--- src/rtl/rv32m_divider.sv ---
// RV32M DIV/DIVU/REM/REMU unit: radix-2 restoring division, one quotient bit per clock, MSB first.
// Optional macro DIV_EARLY_OUT_EN: divide-by-zero and signed overflow skip CALC and finish one cycle after acceptance.
module rv32m_divider #(
  parameter int WIDTH = 32
) (
  input  logic             clk,
  input  logic             rst,
  input  logic             start_div,
  input  logic [2:0]       funct3,
  input  logic [WIDTH-1:0] a,
  input  logic [WIDTH-1:0] b,
  output logic             busy,
  output logic             done_div,
  output logic [WIDTH-1:0] f
);

  localparam int CW = (WIDTH > 1) ? $clog2(WIDTH) : 1;
  localparam logic [CW-1:0] LAST = CW'(WIDTH - 1);
  localparam logic [WIDTH-1:0] MIN_NEG = {1'b1, {(WIDTH-1){1'b0}}};

  typedef enum logic [1:0] {IDLE, CALC, DONE} state_t;

  state_t           r_state, w_nextState;
  logic [2:0]       r_funct3;
  logic [WIDTH-1:0] r_a, r_b, r_divisor, r_quot, r_rem, r_f;
  logic [CW-1:0]    r_count;

  logic [WIDTH:0]   w_remShift, w_diff;
  logic             w_qBit;
  logic [WIDTH-1:0] w_aMag, w_bMag, w_nextQuot, w_nextRem, w_quotFix, w_remFix, w_result;

  // Codes other than DIV/REM/REMU fall through to DIVU behaviour.
  function automatic logic isSigned(input logic [2:0] op);
    return (op == 3'b100) || (op == 3'b110);
  endfunction

  function automatic logic isRem(input logic [2:0] op);
    return (op == 3'b110) || (op == 3'b111);
  endfunction

  function automatic logic isSpecial(input logic [2:0] op, input logic [WIDTH-1:0] x,
                                     input logic [WIDTH-1:0] y);
    return (y == '0) || (isSigned(op) && (x == MIN_NEG) && (y == '1));
  endfunction

  function automatic logic [WIDTH-1:0] specialResult(input logic [2:0] op, input logic [WIDTH-1:0] x,
                                                     input logic [WIDTH-1:0] y);
    if (y == '0) return isRem(op) ? x : '1;
    return isRem(op) ? '0 : MIN_NEG;
  endfunction

  assign w_aMag = (isSigned(funct3) && a[WIDTH-1]) ? -a : a;
  assign w_bMag = (isSigned(funct3) && b[WIDTH-1]) ? -b : b;

  // Partial remainder always stays below the divisor, so only the shifted/trial value needs the extra bit.
  assign w_remShift = {r_rem, r_quot[WIDTH-1]};
  assign w_diff     = w_remShift - {1'b0, r_divisor};
  assign w_qBit     = ~w_diff[WIDTH];
  assign w_nextRem  = w_qBit ? w_diff[WIDTH-1:0] : w_remShift[WIDTH-1:0];
  assign w_nextQuot = {r_quot[WIDTH-2:0], w_qBit};

  assign w_quotFix = (isSigned(r_funct3) && (r_a[WIDTH-1] ^ r_b[WIDTH-1])) ? -w_nextQuot : w_nextQuot;
  assign w_remFix  = (isSigned(r_funct3) && r_a[WIDTH-1]) ? -w_nextRem : w_nextRem;
  assign w_result  = isSpecial(r_funct3, r_a, r_b) ? specialResult(r_funct3, r_a, r_b)
                   : (isRem(r_funct3) ? w_remFix : w_quotFix);

`ifdef DIV_EARLY_OUT_EN
  logic w_inSpecial;
  assign w_inSpecial = isSpecial(funct3, a, b);
`endif

  always_ff @(posedge clk or posedge rst) begin
    if (rst) r_state <= IDLE;
    else     r_state <= w_nextState;
  end

  always_comb begin
    w_nextState = r_state;
    busy        = 1'b0;
    done_div    = 1'b0;
    case (r_state)
      IDLE: begin
        if (start_div) begin
`ifdef DIV_EARLY_OUT_EN
          if (w_inSpecial) w_nextState = DONE;
          else             w_nextState = CALC;
`else
          w_nextState = CALC;
`endif
        end
      end
      CALC: begin
        busy = 1'b1;
        if (r_count == LAST) w_nextState = DONE;
      end
      DONE: begin
        done_div    = 1'b1;
        w_nextState = IDLE;
      end
      default: w_nextState = IDLE;
    endcase
  end

  always_ff @(posedge clk or posedge rst) begin
    if (rst) begin
      r_funct3  <= '0;
      r_a       <= '0;
      r_b       <= '0;
      r_divisor <= '0;
      r_quot    <= '0;
      r_rem     <= '0;
      r_count   <= '0;
      r_f       <= '0;
    end else begin
      case (r_state)
        IDLE: begin
          if (start_div) begin
            r_funct3  <= funct3;
            r_a       <= a;
            r_b       <= b;
            r_divisor <= w_bMag;
            r_quot    <= w_aMag;
            r_rem     <= '0;
            r_count   <= '0;
`ifdef DIV_EARLY_OUT_EN
            if (w_inSpecial) r_f <= specialResult(funct3, a, b);
`endif
          end
        end
        CALC: begin
          r_quot <= w_nextQuot;
          r_rem  <= w_nextRem;
          if (r_count == LAST) begin
            r_count <= '0;
            r_f     <= w_result;
          end else begin
            r_count <= r_count + CW'(1);
          end
        end
        default: ;
      endcase
    end
  end

  assign f = r_f;

endmodule

--- config.mk ---
export PLATFORM = asap7
export DESIGN_NAME = rv32m_divider
export DESIGN_NICKNAME = d
export VERILOG_FILES = /design/src/rtl/rv32m_divider.sv
export SDC_FILE = /design/constraint.sdc
export NUM_CORES = 1
export LEC_CHECK = 0
export ABC_AREA = 1
export BUFFER_PORTS_ARGS = -buffer_cell BUFx3_ASAP7_75t_R
export CAP_MARGIN = 20
export CORE_UTILIZATION = 57
export CORNER = TC
export CTS_CLUSTER_SIZE = 40
export DETAILED_ROUTE_END_ITERATION = 6
export GPL_TIMING_DRIVEN = 0
export PLACE_DENSITY_LB_ADDON = 0.15
export SYNTH_ARGS = -nofsm -noshare
export SYNTH_HDL_FRONTEND = slang
export SYNTH_SLANG_ARGS = --single-unit
--- constraint.sdc ---
# times in ps, capacitances in fF
create_clock -name clk -period 580 [get_ports clk]
set_input_delay 87 -clock clk [delete_from_list [all_inputs] [get_ports clk]]
set_output_delay 87 -clock clk [all_outputs]
set_load 2 [all_outputs]
==> results.yml, run 1 <==
final_layout:
  layout_commonest_cell: "NOR2x1"
  regArea_sq_um: 76.20
  areaGrowthSynthToFinish_pct: 18.16
  multi_input_area_sq_um: 164.4
  nNetsFinal: 2682
  diodes: 0
  mostFrequentLayoutCells: "NOR2x1, INVx1, AO21x1"
  fin_area_sq_um: 304.2
  fin_util_pct: 68.06
  layout-drive-gt1-share_pct: 28.33
  fillCellCount: 2328
sta:
  slew_violations: 0
  hold_violations: 0
  rsz0062_at_grt: "true"
  tns_ps: -104.4
  setup_viol: 20
  setup_slack_ps: -10.09
  worstMarginPinSlew_ps: 140.6
  maxSlewHeadroom_pct: 56.07
  finalCritPeriodShare_pct: 101.7
  max_freq_mhz: 1695
  period_minus_slack_ps: 590.1
  worst_clock_skew_ps: 7.874
cts:
  clkTransAtPathRegs_ps: 17
  cts-buffers-inserted: 27
  htree_levels: 1
  insertion_delay_ps: 105
  clk_path_buf_depth: 3
  root_buffer: "BUFx4"
  cts_tree: "done"
  clock_sinks: 201
floorplanning:
  start_util_pct: 57.60
  die_x_microns: 23.25
  rows: 78
  core_area_sq_um: 446.9
  ios: 104
  die_h_microns: 23.25
  die_area_sq_um: 540.6
detailed_routing:
  vias_per_cell: 7.653
  wl_per_cell_microns: 2.541
  wl_m4_mm: 1.203
  wl_m2_mm: 2.406
  ant_nets: 0
  drt-initial-drc-count: 500
  num_vias: 21320
  routed_wl_mm: 7.080
  drc_errors: 0
  dr.pass1.iters: 4
  dr_wl_m3_mm: 3.295
global_route:
  grt_pass1_wl_mm: 10.36
  grtUsageTotal_pct: 15.38
  grt_overflow: 0
  first_global_vias: 18470
  grt_max_degree: 78
flow_run:
  cap_viol_max_count: 0
synth:
  yosys_warnings: 1
  synth_cells: 2129
  synth_ff_type: "DFFASRHQNx1"
  yosysSeqAreaShare_pct: 29.60
  syn_area_sq_um: 257.4
  synth_cell_type_count: 41
  async_flop_share_pct: 100.0
  synth.avg_cell_area_sq_um: 0.1209
  synth-seq-cells: 201
critical_path:
  max_stage_delay_ps: 69
  rr_endpoint: "f[20]"
  criticalPathCategory: "flip-flop to flip-flop"
  critical_path_required_ps: 662
  start_kind: "flip-flop"
  reg2reg_slack_ps: -10
  arrival_ps: 672
  path_cells: "INVx2 -> NOR2x1 -> FAx1 -> INVx1 -> NOR2x1 -> OAI21x1 -> OAI21x1 -> AOI21x1 -> OAI21x1 -> BUFx6f -> NAND2x2 -> BUFx6f -> AOI21x1 -> NOR2x2 -> INVx3 -> NOR2x2 -> AO21x2 -> NAND3x2 -> NOR2x1 -> AND2x2 -> NOR2x1 -> OAI21x1 -> AOI21x1"
  r2r-start: "r_quot[31]"
  end_kind: "flip-flop"
  crit_fanout: 5
  r2r.worst_path.cells: 23
  critPathSlowestCell: "DFFASRHQNx1"
placement:
  detailedPlace.worstSlack_ps: -102.8
  dp_hpwl_mm: 5.597
  dpl-instance-area_sq_um: 281.0
  port_buffers: 103
  place_congestion: 0.6403
hold_path:
  hold_path_class: "input pin to flip-flop"
  worstHoldStart: "funct3[2]"
  worstHoldPathCells: 2
  min_to: "r_funct3[2]"
outcome:
  violations: "negative setup slack"
  outcome: "complete, but fails checks"
## cell type report
class | count | share of cell area, %
clock inverters | 6 | 0.1630
repair buffers | 253 | 7.549
tie cells | 201 | 2.890
flip-flops and latches | 201 | 25.05
inverters | 285 | 4.223
multi-input cells | 1548 | 54.06
plain buffers | 94 | 2.430
clock buffers | 42 | 2.138
well taps | 156 | 1.495
## registers in the layout (all words and copies together) (netlist names)
signal and cells:
f 32, r_a 32, r_divisor 32, r_quot 32
r_rem 32, r_b 31, r_count 5, r_funct3 3
r_state 2
## worst max-delay path: cells and delay by family, from the launching register on
| family | cells | cell delay (ps) |
|---|---|---|
| flops | 1 | 69 |
| simple gates | 9 | 176 |
| buf+inv | 5 | 109 |
| fa+ha+maj | 1 | 45 |
| compound gates | 8 | 158 |
## stage by stage
stage          hold WS, ps  instances
5_1_grt            0.02597       2786
6_report             3.676       2786
2_1_floorplan        56.40       2329
3_3_place_gp         58.79       2588
4_1_cts           0.003553       2706
3_5_place_dp         58.40       2590
## how the worst max path moves through the flow
stage | start | to | slack, ps | cells past startpoint
finish | r_quot[31] | f[20] | -10 | 23
CTS | r_quot[31] | f[20] | 0.1 | 24
detailed placement | r_divisor[1] | f[20] | -103 | 21
floorplan | r_quot[31] | f[20] | -11 | 23
global route | r_quot[31] | f[20] | -25 | 24
global placement | r_divisor[1] | f[20] | -97 | 21
## cells by family after synthesis
| kind of cell | Yosys count | share of synthesized area (%) |
|---|---|---|
| adder cells (fa/ha/maj) | 1 | 0.07929 |
| AND/OR/NAND/NOR | 766 | 27.84 |
| AO/OA/AOI/OAI | 655 | 27.00 |
| other | 1 | 0.01699 |
| buffers and inverters | 380 | 7.669 |
| flip-flops | 201 | 29.60 |
| XOR/XNOR | 125 | 7.793 |
## synthesized netlist by cell type, drive strengths merged, types with 42 or more instances
library cell	n	area (sq um)
AND2	82	7.232
AND3	42	3.674
AO21	244	21.35
AOI21	149	17.38
BUF	95	7.159
DFFASRHQN	201	76.20
INV	285	12.58
NAND2	214	19.54
NOR2	309	27.73
OA21	45	4.593
OAI21	147	17.15
XOR2	105	16.85
## timing repair
item	CTS	global route
setup endpoints to repair	31	27
hold buffers	3	30
setup buffers	62	51
hold endpoints to repair	7	30
pin swaps	37	82
gates resized for setup	42	29
gates cloned	3	0
## layer usage
layer | GRT usage [%] | part of all wire (%)
M7 | 0 | 0
M6 | 0 | 0.13
M5 | 2.551 | 2.3
M4 | 5.423 | 17
M3 | 29.52 | 47
M2 | 38.00 | 34
Power of run 1 is left out: the tool's default activity adds up to more than one toggle a clock period on the data nets, which glitch-free logic cannot reach.
==> inputs of run 2 (changes only) <==
Settings changed: ABC_AREA 1 to not set, CORE_UTILIZATION 57 to 56, CTS_CLUSTER_SIZE 40 to 14.
==> run 2 against run 1 <==
Against the previous run:
- the run still ends with negative setup slack unresolved
- critical path type unchanged
- final area shrank 6.6%
- critical path depth shrank 6
- fmax shrank 5.8%
- worst hold slack gained 2.3 ps
- clock-buffer cell count grew 3
==> results.yml, run 2 <==
final_layout:
  diodes: 0
  final_cells: 2403
  areaGrowthSynthToFinish_pct: 16.24
  nNetsFinal: 2303
  mostFrequentLayoutCells: "DFFASRHQNx1, TIEHIx1, OA21x2"
  layout-drive-gt1-share_pct: 42.55
critical_path:
  critical_path_required_ps: 662
  max_stage_delay_ps: 61
  end_kind: "flip-flop"
  crit_fanout: 9
  start_kind: "flip-flop"
  rr_endpoint: "f[31]"
  reg2reg_slack_ps: -46
  r2r-start: "r_divisor[18]"
  path_cells: "BUFx3 -> XNOR2x2 -> AND2x2 -> AND3x2 -> AND2x2 -> AO22x1 -> OA21x2 -> BUFx3 -> OR3x1 -> BUFx6f -> AND3x1 -> OR4x1 -> OR5x1 -> OR4x1 -> OA21x2 -> OR3x1 -> AOI21x1"
  arrival_ps: 708
  r2r.worst_path.cells: 17
  critPathSlowestCell: "OR5x1"
  criticalPathCategory: "flip-flop to flip-flop"
cts:
  clock_sinks: 201
  clkTransAtPathRegs_ps: 16
  cts-buffers-inserted: 26
  cts_tree: "done"
  insertion_delay_ps: 105
  root_buffer: "BUFx4"
  htree_levels: 1
  clk_path_buf_depth: 3
synth:
  syn_area_sq_um: 244.4
  synth.area.top_cells: "DFFASRHQNx1, XNOR2x2, OA21x2"
  synthMostInstantiatedCell: "DFFASRHQNx1"
  synth_top_area_share_pct: 31.17
  synth_common_cells: "DFFASRHQNx1, OA21x2, NAND2x1, AO21x1, XNOR2x2"
  synth_compound_area_share_pct: 28.27
  yosysSeqAreaShare_pct: 31.17
  yosys_warnings: 1
  synth_ff_type: "DFFASRHQNx1"
  synth_cells: 1831
  synth-xor-area-share_pct: 11.15
  synth_fa_ha_area_share_pct: 0.6740
  async_flop_share_pct: 100.0
  synth_comb_area_leader: "compound AO/OA/AOI/OAI gates"
  synth_cell_type_count: 38
  synth-seq-cells: 201
  yosys.area.top_type: "DFFASRHQNx1"
  yosys.area_share.simple_pct: 23.16
  synth.avg_cell_area_sq_um: 0.1335
placement:
  dp_hpwl_mm: 5.660
  place_inst: 2290
  detailedPlace.worstSlack_ps: -109.3
  place_congestion: 0.6556
  port_buffers: 103
global_route:
  grt_overflow: 0
  grt_max_degree: 79
  grt_pass1_wl_mm: 10.41
  grtUsageTotal_pct: 15.85
  first_global_vias: 17780
sta:
  fin_worst_hold_slack_ps: 6.007
  rsz0062_at_grt: "true"
  period_minus_slack_ps: 626.5
  setup_slack_ps: -46.46
  worst_clock_skew_ps: 9.437
  hold_violations: 0
  max_freq_mhz: 1596
  finalCritPeriodShare_pct: 108.0
  slew_violations: 0
  setup_viol: 29
  worstMarginPinSlew_ps: 144.4
  maxSlewHeadroom_pct: 54.89
detailed_routing:
  ant_nets: 0
  dr.pass1.iters: 4
  drc_errors: 0
  vias_per_cell: 8.538
  wl_m4_mm: 1.176
  routed_wl_mm: 7.133
  dr.max_layer_used: "M6"
  wl_per_cell_microns: 2.968
  num_vias: 20520
  drt-initial-drc-count: 524
  dr_wl_m3_mm: 3.343
  wl_m2_mm: 2.394
hold_path:
  worstHoldStart: "a[22]"
  min_to: "r_a[22]"
  worstHoldPathCells: 2
  hold_path_class: "input pin to flip-flop"
pwr:
  leakage_uw: 0.2181
  finalPower_uw: 4918
  p_per_area_nw_per_um2: 17310
  ir_worst_vdd_mv: 6.691
outcome:
  violations: "negative setup slack"
  outcome: "complete, but fails checks"
floorplanning:
  die_x_microns: 22.89
  rows: 77
  start_util_pct: 56.41
  die_area_sq_um: 524.0
  die_h_microns: 22.89
  core_area_sq_um: 433.3
  ios: 104
flow_run:
  cap_viol_max_count: 0
## run 2: cell count changes in the layout (fill, tap and decap cells not counted), moves of 41 or more
cell	delta
OA211x2	+44
BUFx3	-41
OR3x1	+49
AO221x1	+44
OAI21x1	-106
OA21x2	+145
XOR2x2	-65
NOR2x1	-253
AO21x1	-116
AOI21x1	-115
INVx1	-151
XNOR2x2	+111
## run 2: what timing repair did
item | CTS | global route
endpoints found under the setup margin | 31 | 32
gates resized for setup | 34 | 11
endpoints found under the hold margin | 0 | 9
pin swaps | 52 | 39
setup buffers | 47 | 20
hold buffers | 0 | 1
gates cloned | 3 | 1
## run 2: metrics by stage
| step | TNS, ps | utilization, % | cell area, sq um |
|---|---|---|---|
| 2_1_floorplan | -300.2 | - | 254.4 |
| 3_3_place_gp | -2389 | 61.82 | 267.9 |
| 3_5_place_dp | -2540 | 62.04 | 268.8 |
| 4_1_cts | -832.2 | 65.04 | 281.9 |
| 5_1_grt | -1393 | 65.57 | 284.2 |
| 6_report | -1024 | 65.57 | 284.2 |
## run 2: power by group
group	internal (uW)	total, uW	switching [uW]	leakage (uW)
sequential	729	980	252	0.0362
combinational	1790	3530	1740	0.171
clock	253	406	153	0.0105
total	2770	4920	2140	0.218
## run 2: kinds of logic after synthesis
group                      Yosys count
other                                1
buffers and inverters              234
and+or+nand+nor                    613
DFF                                201
xor gates and xnor gates           170
AOI/OAI and AO/OA                  600
adders and majority gates           12
## run 2: cell type report
class / count / area [sq um]
well taps: 154 / 4.491
flip-flops and latches: 201 / 76.20
inverters: 119 / 5.307
repair buffers: 176 / 16.71
plain buffers: 112 / 9.215
multi-input cells: 1395 / 155.8
fillers: 2378 / 149.2
clock buffers: 45 / 7.655
tie cells: 201 / 8.792
## run 2: per-layer routing
metal / GRT usage, % / up-vias
M7: 0 / -
M6: 0 / 0
M5: 3.067 / 8
M4: 6.153 / 204
M3: 30.84 / 1821
M2: 37.82 / 11310
M1: - / 7177
## run 2: worst max-delay path by stage
stage                       start  slack (ps)            end
finish              r_divisor[18]         -46          f[31]
detailed placement           b[0]        -109  r_divisor[30]
floorplan                    b[0]         -56  r_divisor[30]
CTS                  r_divisor[0]         -38          f[31]
global placement             b[0]        -106  r_divisor[30]
global route         r_divisor[0]         -58          f[31]
## run 2: worst max-delay path, delay by kind of cell (launching register included)
kind	cells	cell delay, ps
AO/OA/AOI/OAI	4	110
XOR/XNOR	1	40
buffers and inverters	3	79
flip-flops	1	54
AND/OR/NAND/NOR	9	318
Note: power is estimated with default switching activity, not from simulation.
